===== src/rtl/fetch_prefetch_queue_if.sv =====
// Handshake bundle between the prefetch queue, the shared memory port, the
// MEM-stage redirect source and the decode stage.
interface fetch_prefetch_queue_if #(
  parameter int DEPTH = 4
);
  localparam int LW = $clog2(DEPTH) + 1;

  logic          mem_busy;
  logic          mem_req;
  logic [31:0]   mem_addr;
  logic [31:0]   mem_rdata;
  logic          redirect;
  logic [31:0]   redirect_pc;
  logic          id_ready;
  logic          out_valid;
  logic [31:0]   out_pc;
  logic [31:0]   out_pc4;
  logic [31:0]   out_inst;
  logic [LW-1:0] level;
  logic [31:0]   port_lost;

  modport master (
    input  mem_busy, mem_rdata, redirect, redirect_pc, id_ready,
    output mem_req, mem_addr, out_valid, out_pc, out_pc4, out_inst, level, port_lost
  );

  modport slave (
    output mem_busy, mem_rdata, redirect, redirect_pc, id_ready,
    input  mem_req, mem_addr, out_valid, out_pc, out_pc4, out_inst, level, port_lost
  );
endinterface


===== src/rtl/fetch_prefetch_queue.sv =====
// Sequential instruction prefetch FIFO that fetches on idle cycles of the
// shared memory port and presents {pc, pc+4, inst} to decode.
module fetch_prefetch_queue #(
  parameter int          DEPTH    = 4,
  parameter logic [31:0] RESET_PC = 32'h0000_0000,
  parameter logic [31:0] NOP      = 32'h0000_0013
) (
  input  logic                   clk,
  input  logic                   rst,
  fetch_prefetch_queue_if.master bus
);

  localparam int              PW      = $clog2(DEPTH);
  localparam int              CW      = PW + 1;
  localparam logic [CW-1:0]   FULL    = CW'(DEPTH);
  localparam logic [CW-1:0]   CNT_ONE = CW'(1);
  localparam logic [PW-1:0]   PTR_ONE = PW'(1);

  function automatic logic [31:0] sat_inc32(input logic [31:0] v);
    return (v == 32'hFFFF_FFFF) ? v : v + 32'd1;
  endfunction

  logic [CW-1:0] count_q, count_d;
  logic [PW-1:0] rd_ptr_q, rd_ptr_d;
  logic [PW-1:0] wr_ptr_q, wr_ptr_d;
  logic [31:0]   fetch_pc_q, fetch_pc_d;
  logic [31:0]   port_lost_q, port_lost_d;

  // Each entry packs {pc, instruction}; storage is data-only and never reset.
  logic [63:0]   entry_q [DEPTH];
  logic [63:0]   entry_d;
  logic [63:0]   head;

  logic          mem_req;
  logic          grant;
  logic          pop;
  logic          empty;

  always_comb begin
    empty       = (count_q == '0);
    mem_req     = ~rst & ~bus.redirect & (count_q < FULL);
    grant       = mem_req & ~bus.mem_busy;
    pop         = ~empty & bus.id_ready & ~bus.redirect;
    entry_d     = {fetch_pc_q, bus.mem_rdata};

    count_d     = count_q;
    rd_ptr_d    = rd_ptr_q;
    wr_ptr_d    = wr_ptr_q;
    fetch_pc_d  = fetch_pc_q;
    port_lost_d = (mem_req & bus.mem_busy) ? sat_inc32(port_lost_q) : port_lost_q;

    if (bus.redirect) begin
      count_d    = '0;
      rd_ptr_d   = '0;
      wr_ptr_d   = '0;
      fetch_pc_d = {bus.redirect_pc[31:2], 2'b00};
    end else begin
      if (grant) begin
        wr_ptr_d   = wr_ptr_q + PTR_ONE;
        fetch_pc_d = fetch_pc_q + 32'd4;
      end
      if (pop) begin
        rd_ptr_d = rd_ptr_q + PTR_ONE;
      end
      case ({grant, pop})
        2'b10:   count_d = count_q + CNT_ONE;
        2'b01:   count_d = count_q - CNT_ONE;
        default: count_d = count_q;
      endcase
    end
  end

  always_ff @(posedge clk) begin
    if (rst) begin
      count_q     <= '0;
      rd_ptr_q    <= '0;
      wr_ptr_q    <= '0;
      fetch_pc_q  <= RESET_PC;
      port_lost_q <= '0;
    end else begin
      count_q     <= count_d;
      rd_ptr_q    <= rd_ptr_d;
      wr_ptr_q    <= wr_ptr_d;
      fetch_pc_q  <= fetch_pc_d;
      port_lost_q <= port_lost_d;
    end
  end

  // grant is already low under rst and redirect, so no extra qualification here.
  always_ff @(posedge clk) begin
    if (grant) begin
      entry_q[wr_ptr_q] <= entry_d;
    end
  end

  // Outputs come only from registered state; mem_rdata is never bypassed.
  always_comb begin
    head          = entry_q[rd_ptr_q];
    bus.mem_req   = mem_req;
    bus.mem_addr  = fetch_pc_q;
    bus.out_valid = ~empty;
    bus.out_pc    = empty ? 32'd0 : head[63:32];
    bus.out_pc4   = empty ? 32'd0 : head[63:32] + 32'd4;
    bus.out_inst  = empty ? NOP   : head[31:0];
    bus.level     = count_q;
    bus.port_lost = port_lost_q;
  end

endmodule


===== src/flat_wrapper.sv =====
// flat-port wrapper written by rule: the top's interface ports become plain ports
module fetch_prefetch_queue_flat 
#(
  parameter int          DEPTH    = 4,
  parameter logic [31:0] RESET_PC = 32'h0000_0000,
  parameter logic [31:0] NOP      = 32'h0000_0013
)
  (clk, rst, bus_mem_busy, bus_mem_rdata, bus_redirect, bus_redirect_pc, bus_id_ready, bus_mem_req, bus_mem_addr, bus_out_valid, bus_out_pc, bus_out_pc4, bus_out_inst, bus_level, bus_port_lost);
  fetch_prefetch_queue_if #(.DEPTH(DEPTH)) bus_i ();
  input  logic clk;
  input  logic rst;
  input wire logic [$bits(bus_i.mem_busy)-1:0] bus_mem_busy;
  input wire logic [$bits(bus_i.mem_rdata)-1:0] bus_mem_rdata;
  input wire logic [$bits(bus_i.redirect)-1:0] bus_redirect;
  input wire logic [$bits(bus_i.redirect_pc)-1:0] bus_redirect_pc;
  input wire logic [$bits(bus_i.id_ready)-1:0] bus_id_ready;
  output wire logic [$bits(bus_i.mem_req)-1:0] bus_mem_req;
  output wire logic [$bits(bus_i.mem_addr)-1:0] bus_mem_addr;
  output wire logic [$bits(bus_i.out_valid)-1:0] bus_out_valid;
  output wire logic [$bits(bus_i.out_pc)-1:0] bus_out_pc;
  output wire logic [$bits(bus_i.out_pc4)-1:0] bus_out_pc4;
  output wire logic [$bits(bus_i.out_inst)-1:0] bus_out_inst;
  output wire logic [$bits(bus_i.level)-1:0] bus_level;
  output wire logic [$bits(bus_i.port_lost)-1:0] bus_port_lost;
  assign bus_i.mem_busy = bus_mem_busy;
  assign bus_i.mem_rdata = bus_mem_rdata;
  assign bus_i.redirect = bus_redirect;
  assign bus_i.redirect_pc = bus_redirect_pc;
  assign bus_i.id_ready = bus_id_ready;
  assign bus_mem_req = bus_i.mem_req;
  assign bus_mem_addr = bus_i.mem_addr;
  assign bus_out_valid = bus_i.out_valid;
  assign bus_out_pc = bus_i.out_pc;
  assign bus_out_pc4 = bus_i.out_pc4;
  assign bus_out_inst = bus_i.out_inst;
  assign bus_level = bus_i.level;
  assign bus_port_lost = bus_i.port_lost;
  fetch_prefetch_queue #(.DEPTH(DEPTH), .RESET_PC(RESET_PC), .NOP(NOP)) u_core (.clk(clk), .rst(rst), .bus(bus_i));
endmodule

===== config.mk =====
export PLATFORM = ihp-sg13g2
export DESIGN_NAME = fetch_prefetch_queue_flat
export DESIGN_NICKNAME = d
export VERILOG_FILES = /design/src/rtl/fetch_prefetch_queue_if.sv /design/src/rtl/fetch_prefetch_queue.sv /design/src/flat_wrapper.sv
export SDC_FILE = /design/constraint.sdc
export NUM_CORES = 1
export LEC_CHECK = 0
export BUFFER_PORTS_ARGS = -buffer_cell sg13g2_buf_2
export CORE_UTILIZATION = 33
export DETAILED_ROUTE_END_ITERATION = 6
export GPL_TIMING_DRIVEN = 0
export PLACE_DENSITY = 0.56
export REMOVE_ABC_BUFFERS = 1
export SYNTH_ARGS = -nofsm -noshare
export SYNTH_HDL_FRONTEND = slang
export SYNTH_SLANG_ARGS = --single-unit

===== constraint.sdc =====
create_clock -name clk -period 1.7 [get_ports clk]
set_input_delay 0.255 -clock clk [delete_from_list [all_inputs] [get_ports clk]]
set_output_delay 0.255 -clock clk [all_outputs]
set_load 0.02 [all_outputs]

===== ihp-sg13g2_excerpts/config.mk =====
# Some lines of ihp-sg13g2/config.mk
# A value set with ?= is a default, which the design's own settings replace.
export DONT_USE_CELLS += \
sg13g2_lgcp_1 \
sg13g2_sighold \
sg13g2_slgcp_1 \
sg13g2_dfrbp_2
export CORE_MARGIN ?= 17.5
export PLACE_DENSITY ?= 0.65
export MIN_ROUTING_LAYER    ?= Metal2
export MAX_ROUTING_LAYER    ?= Metal5

===== ihp-sg13g2_excerpts/tech.lef =====
# Some lines of ihp-sg13g2/lef/sg13g2_tech.lef
LAYER Metal2
  TYPE ROUTING ;
  DIRECTION VERTICAL ;
  PITCH 0.48 ;
  WIDTH 0.20 ;
END Metal2
LAYER Metal3
  TYPE ROUTING ;
  DIRECTION HORIZONTAL ;
  PITCH 0.42 ;
  WIDTH 0.20 ;
END Metal3
LAYER Metal4
  TYPE ROUTING ;
  DIRECTION VERTICAL ;
  PITCH 0.48 ;
  WIDTH 0.20 ;
END Metal4
LAYER Metal5
  TYPE ROUTING ;
  DIRECTION HORIZONTAL ;
  PITCH 0.42 ;
  WIDTH 0.20 ;
END Metal5
# Some lines of ihp-sg13g2/lef/sg13g2_stdcell.lef
SITE CoreSite
  CLASS CORE ;
  SIZE 0.48 BY 3.78 ;
END CoreSite

===== ihp-sg13g2_excerpts/setRC.tcl =====
# Some lines of ihp-sg13g2/setRC.tcl
# kohm/um and pF/um, for estimates until the routed wires are extracted.
set_layer_rc -layer Metal2 -resistance 2.53519E-03 -capacitance 1.69121E-04
set_layer_rc -layer Metal3 -resistance 1.54329E-03 -capacitance 1.82832E-04
set_layer_rc -layer Metal4 -resistance 6.31424E-04 -capacitance 1.66454E-04
set_layer_rc -layer Metal5 -resistance 6.84051E-04 -capacitance 8.57431E-05
set_wire_rc -signal -resistance 2.07259E-03 -capacitance 1.73072E-04
set_wire_rc -clock -resistance 2.48603E-03 -capacitance 1.44812E-04

===== ihp-sg13g2_excerpts/cells.lib =====
/* Parts of the Liberty data used for synthesis and timing (excerpt, values as in the source). It
   holds, for a selection of cell families, the type with the most instances after synthesis of the
   first run. It also covers part of the worst setup path after synthesis of the first run. Delay
   tables are given for some arcs of that path, cut to the rows and columns near its slews and
   loads. Of an arc's conditions, only those that set its delay on the path are kept. Everything
   else is left out. */
/* ihp-sg13g2/lib/sg13g2_stdcell_typ_1p20V_25C.lib */
library (sg13g2_stdcell_typ_1p20V_25C) {
  delay_model : table_lookup;
  capacitive_load_unit (1,pf);
  leakage_power_unit : "1pW";
  time_unit : "1ns";
  voltage_unit : "1V";
  nom_temperature : 25;
  nom_voltage : 1.2;
  operating_conditions (sg13g2_stdcell_typ_1p20V_25C) {
    process : 1;
    temperature : 25;
    voltage : 1.2;
  }
  lu_table_template (TIMING_DELAY_7x7ds1) {
    variable_1 : input_net_transition;
    variable_2 : total_output_net_capacitance;
  }
  cell (sg13g2_buf_1) {
    area : 7.2576;
    cell_leakage_power : 110.317;
    pin (X) {
      direction : "output";
      function : "A";
    }
    pin (A) {
      direction : "input";
      capacitance : 0.00226339;
    }
  }
  cell (sg13g2_buf_8) {
    area : 23.5872;
    pin (X) {
      direction : "output";
      function : "A";
      timing () {
        related_pin : "A";
        timing_sense : positive_unate;
        timing_type : combinational;
        cell_rise (TIMING_DELAY_7x7ds1) {
          index_1 ("0.174, 0.3294");
          index_2 ("0.001, 0.1872, 0.312");
          values ( \
            "0.118276, 0.194256, 0.23788", \
            "0.153844, 0.234287, 0.277558" \
          );
        }
      }
    }
    pin (A) {
      direction : "input";
      capacitance : 0.00856578;
    }
  }
  cell (sg13g2_dfrbpq_1) {
    area : 48.9888;
    cell_leakage_power : 510.516;
    pin (Q) {
      direction : "output";
      function : "IQ";
      timing () {
        related_pin : "CLK";
        timing_sense : non_unate;
        timing_type : rising_edge;
        cell_fall (TIMING_DELAY_7x7ds1) {
          index_1 ("0.0186, 0.0966");
          index_2 ("0.001, 0.0234");
          values ( \
            "0.154285, 0.209118", \
            "0.191894, 0.246853" \
          );
        }
      }
    }
    pin (CLK) {
      direction : "input";
      capacitance : 0.00276968;
    }
    pin (D) {
      direction : "input";
      capacitance : 0.00141962;
    }
    pin (RESET_B) {
      direction : "input";
      capacitance : 0.00508666;
    }
    ff (IQ,IQN) {
      clear : "RESET_B'";
      clocked_on : "CLK";
      next_state : "D";
    }
  }
  cell (sg13g2_mux2_1) {
    area : 18.144;
    cell_leakage_power : 246.339;
    pin (X) {
      direction : "output";
      function : "(!S*A0)+(S*A1)";
    }
    pin (A0) {
      direction : "input";
      capacitance : 0.00278055;
    }
    pin (A1) {
      direction : "input";
      capacitance : 0.00288461;
    }
    pin (S) {
      direction : "input";
      capacitance : 0.00505031;
    }
  }
  cell (sg13g2_nor2_1) {
    area : 7.2576;
    pin (Y) {
      direction : "output";
      function : "!(A+B)";
      timing () {
        related_pin : "B";
        timing_sense : negative_unate;
        timing_type : combinational;
        cell_rise (TIMING_DELAY_7x7ds1) {
          index_1 ("0.0186, 0.0966");
          index_2 ("0.001, 0.0234, 0.039");
          values ( \
            "0.0354437, 0.167884, 0.257977", \
            "0.0583183, 0.203188, 0.293381" \
          );
        }
      }
    }
    pin (A) {
      direction : "input";
      capacitance : 0.00304068;
    }
    pin (B) {
      direction : "input";
      capacitance : 0.00291906;
    }
  }
  cell (sg13g2_xor2_1) {
    area : 14.5152;
    pin (X) {
      direction : "output";
      function : "(A^B)";
      timing () {
        related_pin : "B";
        timing_sense : positive_unate;
        timing_type : combinational;
        when : "!A";
        cell_fall (TIMING_DELAY_7x7ds1) {
          index_1 ("0.0186, 0.0966");
          index_2 ("0.001, 0.0234");
          values ( \
            "0.0809645, 0.141876", \
            "0.112178, 0.174534" \
          );
        }
      }
    }
    pin (A) {
      direction : "input";
      capacitance : 0.00574527;
    }
    pin (B) {
      direction : "input";
      capacitance : 0.00513561;
    }
  }
}

The excerpt's cells in the synthesized netlist of the first run
Cells by type
  dfrbpq_1: count 319, area of all instances 15627.4 sq um
  mux2_1: count 246, area of all instances 4463.4 sq um
  buf_1: count 103, area of all instances 747.5 sq um
  nor2_1: count 101, area of all instances 733.0 sq um
  xor2_1: count 36, area of all instances 522.5 sq um
  buf_8: count 3, area of all instances 70.8 sq um
  types not in the excerpt (33): count 496, area of all instances 6823.5 sq um
  all cells: count 1304, area of all instances 28988.2 sq um

Slew, load and delay along the worst setup path after synthesis of the first run
No wires, ideal clock.
Start of the path
  path type: reg2out
  launch clock arrival: 0.0000 ns
Arc by arc
  dfrbpq_1: arc CLK -> Q, edges rise -> fall, input transition 0.0000 ns, fanout 1, output load 0.0168 pF, arc delay 0.1839 ns, arrival at the output 0.1839 ns
  buf_16: arc A -> X, edges fall -> fall, input transition 0.0597 ns, fanout 8, output load 0.0735 pF, arc delay 0.0957 ns, arrival at the output 0.2796 ns
  buf_16: arc A -> X, edges fall -> fall, input transition 0.0308 ns, fanout 10, output load 0.0667 pF, arc delay 0.0806 ns, arrival at the output 0.3602 ns
  mux4_1: arc S0 -> X, edges fall -> rise, input transition 0.0287 ns, fanout 3, output load 0.0113 pF, arc delay 0.2178 ns, arrival at the output 0.5780 ns
  nand3_1: arc A -> Y, edges rise -> fall, input transition 0.0670 ns, fanout 1, output load 0.0036 pF, arc delay 0.0760 ns, arrival at the output 0.6540 ns
  buf_4: arc A -> X, edges fall -> fall, input transition 0.0622 ns, fanout 7, output load 0.0280 pF, arc delay 0.1022 ns, arrival at the output 0.7562 ns
  nor4_2: arc A -> Y, edges fall -> rise, input transition 0.0373 ns, fanout 4, output load 0.0181 pF, arc delay 0.2199 ns, arrival at the output 0.9761 ns
  buf_8: arc A -> X, edges rise -> rise, input transition 0.2128 ns, fanout 10, output load 0.0328 pF, arc delay 0.1403 ns, arrival at the output 1.1165 ns
  nand3_1: arc C -> Y, edges rise -> fall, input transition 0.0384 ns, fanout 1, output load 0.0050 pF, arc delay 0.0884 ns, arrival at the output 1.2049 ns
  xor2_1: arc B -> X, edges fall -> fall, input transition 0.0770 ns, fanout 1, output load 0.0028 pF, arc delay 0.1094 ns, arrival at the output 1.3143 ns
  nor2_1: arc B -> Y, edges fall -> rise, input transition 0.0483 ns, fanout 1, output load 0.0200 pF, arc delay 0.1605 ns, arrival at the output 1.4748 ns
End of the path
  arrival time: 1.4748 ns
  required time: 1.4450 ns
  slack: -0.0298 ns

==> flow_summary.json, run 1 <==
{
  "status": "complete, but fails checks",
  "violations": "negative setup slack",
  "synth-warning-count": 1,
  "wl_metal2_um": 37000,
  "period_minus_slack_ns": 2.32,
  "core_area_sq_um": 87200,
  "cts_buffers": 49,
  "drv_fanout": 0,
  "routed_wl_um": 72100,
  "seq_area_frac_synth_pct": 53.9,
  "area_growth_pct": 32.8,
  "first_pass_iters": 4,
  "drcViolationCount": 0,
  "layout_commonest_cell": "tiehi",
  "cts-htree-levels": 3,
  "wl_per_cell_um": 35.8,
  "num_io_pins": 234,
  "fin_setup_tns_ns": -12.44,
  "cts_root_buffer": "buf_16",
  "crit_slowest_cell": "and4_2",
  "drive_gt1_share_pct": 22.8,
  "antenna_found_initial": 1,
  "clock_skew_ns": 0.00729,
  "leakage_nw": 3330,
  "cap_viol_max_count": 0,
  "synth.distinct_cells": 39,
  "place_hpwl_um": 55300,
  "fmax_mhz": 431,
  "holdBufCountCts": 0,
  "grt_pass1_wl_um": 104000,
  "num_rows": 78,
  "antennaDiodeCount": 0,
  "nFillCells": 5059,
  "slew_headroom_pct": 71.1,
  "syn_area_per_cell_sq_um": 22.2,
  "synth-main-ff-cell": "dfrbpq_1",
  "grt_pass1_vias": 12400,
  "finalNetCount": 2086,
  "grt_overflow": 0,
  "insertion_delay_ns": 0.27,
  "crit_type": "reg -> out",
  "cp_max_fo": 5,
  "worst-endpoint-required_ns": 1.44,
  "ir_worst_vdd_mv": 11.0,
  "hold_slack_ns": 0.168,
  "setup_ws_ns": -0.621,
  "hp-class": "in -> reg",
  "worstMarginPinSlew_ns": 0.725,
  "synth_seq_cells": 319,
  "die_w_um": 331,
  "cts.sinks": 319,
  "grt_max_degree": 9,
  "start_util_pct": 33.3,
  "slew_violations": 0,
  "gp_congestion": 0.531,
  "hold_violations": 0,
  "setup_viol": 32,
  "taps": 0,
  "synth_area_sq_um": 29000,
  "critPathTopFamily": "simple AND/OR/NAND/NOR gates",
  "cts.reportedPaths.clkPinSlew_ns": 0.03,
  "cp_num_buf_inv": 5,
  "powerDensity_nw_per_um2": 484,
  "cp-end-kind": "output pin",
  "viasPerCell": 5.67,
  "final_util_pct": 44.2,
  "grt_use_total_pct": 8.43,
  "num_vias": 11400,
  "die_h_um": 331,
  "min_period_over_period_pct": 137,
  "syn_inst": 1304,
  "dr_wl_metal4_um": 1050,
  "fp.dieArea_sq_um": 110000,
  "cp_cell_sequence": "buf_16 -> buf_16 -> buf_16 -> mux4_1 -> and4_2 -> and4_2 -> buf_1 -> nand4_1 -> xor2_1 -> nor2_1 -> buf_2",
  "final_cell_mix": "tiehi (319), dfrbpq_1 (311), mux2_1 (246)",
  "cts_tree": "done",
  "clk_path_buf_depth": 3,
  "first_iter_violations": 513,
  "wl_metal3_um": 34000,
  "portBuffers": 225,
  "slowest_delay_ns": 0.28,
  "ant_nets": 0,
  "crit_arrival_ns": 2.07,
  "startpoint_type": "flip-flop",
  "rsz0062_at_grt": "true",
  "crit_top_cell": "buf_16"
}
[area by class of cell]
cell class                      count  area (sq um)  area share (%)
Timing Repair Buffer              465          5950            15.5
Multi-Input combinational cell    840         12200            31.7
Tie cell                          325          2360            6.13
Inverter                           17           122           0.316
Clock buffer                       49          2220            5.77
Sequential cell                   319         15600            40.6
Clock inverter                      1          5.44          0.0141
[cell usage after synthesis, types with 2 or more instances]
master	n	area [sq um]
or4_1	2	29.0
xor2_1	36	523
nor2_2	3	32.7
nand3_1	25	227
or2_1	9	81.6
xnor2_1	27	392
and4_1	9	131
buf_4	5	72.6
nand2_1	58	421
nand3b_1	3	38.1
nand4_1	22	240
buf_16	4	181
mux4_1	62	2360
and3_1	10	127
a22oi_1	12	130
a21o_1	7	88.9
or3_1	4	50.8
buf_1	103	748
nor4_2	4	87.1
buf_8	3	70.8
nor3_2	3	49.0
nor2b_1	7	63.5
inv_1	17	92.5
nor4_1	11	120
o21ai_1	28	254
mux2_1	246	4460
and2_1	74	671
buf_2	11	99.8
dfrbpq_1	319	15600
a21oi_1	29	263
nor2_1	101	733
nand2b_1	9	81.6
a221oi_1	11	160
nor3_1	25	227
[metal layers]
metal / vias to the layer above / global-route usage, % / part of all wire (%)
Metal1: 6028 / - / -
Metal2: 5274 / 19.5 / 51
Metal3: 120 / 14.6 / 47
Metal4: 0 / 0.0345 / 1.5
Metal5: - / 0 / 0
[path summary, 6_finish.rpt]
path	depth (start not counted)	slack [ns]	start	to
worst max-delay path	11	-0.62	flip-flop	bus_out_pc4[31]
worst min-delay path	3	0.17	bus_redirect_pc[13]	u_core.bus.mem_addr[13]$_SDFFE_PP0P_
worst max register to register	8	0.10	u_core.bus.mem_addr[11]$_SDFFE_PP0P_	u_core.bus.mem_addr[30]$_SDFFE_PP0P_
worst min register to register	2	0.29	u_core.entry_q[3][41]$_DFFE_PP_	u_core.entry_q[3][41]$_DFFE_PP_
[worst reg2reg max path, delay by kind of cell (launching register included)]
family | cells | stage delay, ns
and+or+nand+nor | 4 | 0.82
DFF | 1 | 0.21
buffers and inverters | 2 | 0.19
muxes | 1 | 0.17
AOI/OAI and AO/OA | 1 | 0.08
[through the flow]
stage,std cells,power (W),setup slack [ns],cell area [sq um]
2_1_floorplan,1501,0.0116,-2.67,30200
4_1_cts,1975,0.0186,-0.654,37500
3_5_place_dp,1874,0.0120,-1.96,33300
6_report,2016,0.0186,-0.621,38500
5_1_grt,2016,0.0191,-0.774,38500
3_3_place_gp,1726,0.0121,-6.95,32200
[flip-flops by register name, indices dropped and copies added (netlist names), named ones only]
name and flops:
u_core.entry_q 248, u_core.bus.port_lost 32, u_core.bus.mem_addr 30, u_core.bus.level 3, u_core.rd_ptr_q 2, u_core.wr_ptr_q 2
[cell families after synthesis]
logic type                Yosys count  synth area share (%)
muxes                             308                  23.5
buffers and inverters             143                  4.36
DFF                               319                  53.9
AOI/OAI and AO/OA                  88                  3.14
xor gates and xnor gates           63                  3.15
other                               2                0.0501
and+or+nand+nor                   381                  11.8
[where the power goes]
group / switching [W] / internal [W]
clock: 0.00232 / 0.00420
combinational: 0.000614 / 0.000663
sequential: 0.000146 / 0.0107
total: 0.00308 / 0.0155
[repair_timing]
action                                  4_1_cts  5_1_grt
hold endpoints to repair                      0        0
setup buffers                                65       47
pin swaps                                    22       34
endpoints found under the setup margin      406      301
gates resized for setup                     233      105
(Power assumes the default switching activity.)
==> run 2: changes to the inputs <==
--- a/config.mk
+++ b/config.mk
@@ -11,6 +11,7 @@
 export GPL_TIMING_DRIVEN = 0
 export PLACE_DENSITY = 0.56
 export REMOVE_ABC_BUFFERS = 1
+export SKIP_LAST_GASP = 1
 export SYNTH_ARGS = -nofsm -noshare
 export SYNTH_HDL_FRONTEND = slang
 export SYNTH_SLANG_ARGS = --single-unit
==> constraint.sdc (replaced) <==
create_clock -name clk -period 1.7 [get_ports clk]
set_input_delay 0.085 -clock clk [delete_from_list [all_inputs] [get_ports clk]]
set_output_delay 0.085 -clock clk [all_outputs]
set_load 0.02 [all_outputs]
==> flow_summary.json, run 2 (synthesis gave the netlist of run 1 again) <==
{
  "crit_end": "bus_out_pc4[22]",
  "gp_congestion": 0.531,
  "r2r_start": "u_core.bus.level[2]$_SDFFE_PP0P_",
  "slew_headroom_pct": 72.5,
  "fp.dieArea_sq_um": 110000,
  "min_period_over_period_pct": 125,
  "hold_violations": 0,
  "num_vias": 11500,
  "worst-endpoint-required_ns": 1.62,
  "violations": "negative setup slack",
  "insertion_delay_ns": 0.27,
  "powerDensity_nw_per_um2": 492,
  "cts_buffers": 49,
  "area_growth_pct": 30.7,
  "startpoint_type": "flip-flop",
  "drcViolationCount": 0,
  "clk_path_buf_depth": 3,
  "setup_viol": 64,
  "grt_use_total_pct": 8.40,
  "cp-end-kind": "output pin",
  "grt_overflow": 0,
  "grt_max_degree": 9,
  "setup_ws_ns": -0.425,
  "hold_slack_ns": 0.0290,
  "top_register": "u_core.entry_q",
  "routed_wl_um": 72000,
  "drv_fanout": 0,
  "largest_register_ffs": 248,
  "hp-class": "in -> reg",
  "finalNetCount": 2100,
  "core_area_sq_um": 87200,
  "cts.sinks": 319,
  "ant_nets": 0,
  "cts-htree-levels": 3,
  "crit_arrival_ns": 2.04,
  "first_iter_violations": 504,
  "cap_viol_max_count": 0,
  "cts_tree": "done",
  "place_hpwl_um": 55300,
  "taps": 0,
  "clock_skew_ns": 0.00781,
  "die_w_um": 331,
  "cts.reportedPaths.clkPinSlew_ns": 0.02,
  "crit_type": "reg -> out",
  "first_pass_iters": 5,
  "slew_violations": 0,
  "wl_per_cell_um": 35.5,
  "r2r_slack_ns": 0.10,
  "worstMarginPinSlew_ns": 0.688,
  "drive_gt1_share_pct": 20.7,
  "place_ws_ns": -1.79,
  "leakage_nw": 3340,
  "antennaDiodeCount": 0,
  "final_util_pct": 43.5,
  "power_w": 0.0186,
  "viasPerCell": 5.65,
  "cp_max_fo": 5,
  "num_rows": 78,
  "die_h_um": 331,
  "antenna_found_initial": 0,
  "grt_pass1_wl_um": 104000,
  "grt_pass1_vias": 12500,
  "ir_worst_vdd_mv": 11.0,
  "fmax_mhz": 471,
  "final_cell_mix": "tiehi (319), dfrbpq_1 (312), buf_2 (256)",
  "rsz0062_at_grt": "true",
  "layout_commonest_cell": "tiehi",
  "reg2reg_depth": 9,
  "regToRegEndpoint": "u_core.entry_q[3][35]$_DFFE_PP_",
  "status": "complete, but fails checks",
  "cts_root_buffer": "buf_16",
  "place_area_sq_um": 33300,
  "post-route-cell-area_sq_um": 37900,
  "num_io_pins": 234,
  "portBuffers": 225,
  "period_minus_slack_ns": 2.12,
  "start_util_pct": 33.3
}
==> run 2: cell count changes in the layout (fill, tap and decap cells not counted), sizes merged <==
| cell | before | now |
|---|---|---|
| buf | 514 | 489 |
| dlygate4sd3 | 0 | 39 |
==> run 2: critical path, stage by stage (launching register included) <==
cell	delay, ns
dfrbpq_2	0.22
buf_16	0.10
buf_16	0.07
buf_16	0.07
mux4_1	0.23
and4_2	0.24
buf_1	0.16
and3_1	0.20
nand4_1	0.17
xor2_1	0.13
nor2_1	0.06
buf_2	0.11
==> run 2: final cells by class <==
class                   count  area, sq um
fillers                  5092        49300
flip-flops and latches    319        15600
multi-input cells         840        12200
repair buffers            479         5410
tie cells                 325         2360
clock buffers              49         2220
inverters                  17         94.3
clock inverters             1         5.44
==> run 2: per-stage QoR <==
step,TNS [ns],cells
finish,-8.73,2030
global placement,-1664.32,1726
CTS,-14.05,2006
floorplan,-593.87,1501
global route,-19.81,2030
detailed placement,-411.89,1874
==> run 2: metal layers <==
metal	routed length [um]	track usage (%)	vias to the layer above	share of wire [%]
Metal3	34500	14.7	121	48
Metal2	36800	19.3	5294	51
Metal1	-	-	6058	-
Metal5	22	0	-	0.031
Metal4	703	0.0345	5	0.98
==> run 2: report_power, final <==
part | internal (W) | switching, W
combinational | 0.000660 | 0.000612
sequential | 0.0107 | 0.000147
clock | 0.00420 | 0.00233
total | 0.0155 | 0.00309
==> run 2: worst min-delay path by stage <==
stage / slack [ns] / from / cells past startpoint / end
after global routing: 0.009 / bus_redirect_pc[11] / 3 / u_core.bus.mem_addr[11]$_SDFFE_PP0P_
after global placement: 0.27 / u_core.entry_q[3][51]$_DFFE_PP_ / 2 / u_core.entry_q[3][51]$_DFFE_PP_
final: 0.03 / bus_redirect_pc[11] / 3 / u_core.bus.mem_addr[11]$_SDFFE_PP0P_
after floorplan: 0.14 / rst / 1 / u_core.bus.mem_addr[11]$_SDFFE_PP0P_
after CTS: 0.0006 / bus_redirect_pc[11] / 3 / u_core.bus.mem_addr[11]$_SDFFE_PP0P_
after detailed placement: 0.28 / bus_redirect_pc[13] / 3 / u_core.bus.mem_addr[13]$_SDFFE_PP0P_
==> run 2: repair_timing <==
action / 4_1_cts / 5_1_grt
setup buffers: 51 / 28
endpoints found under the hold margin: 123 / 0
pin swaps: 22 / 25
setup endpoints to repair: 386 / 283
hold buffers: 39 / 0
resized for setup: 174 / 53
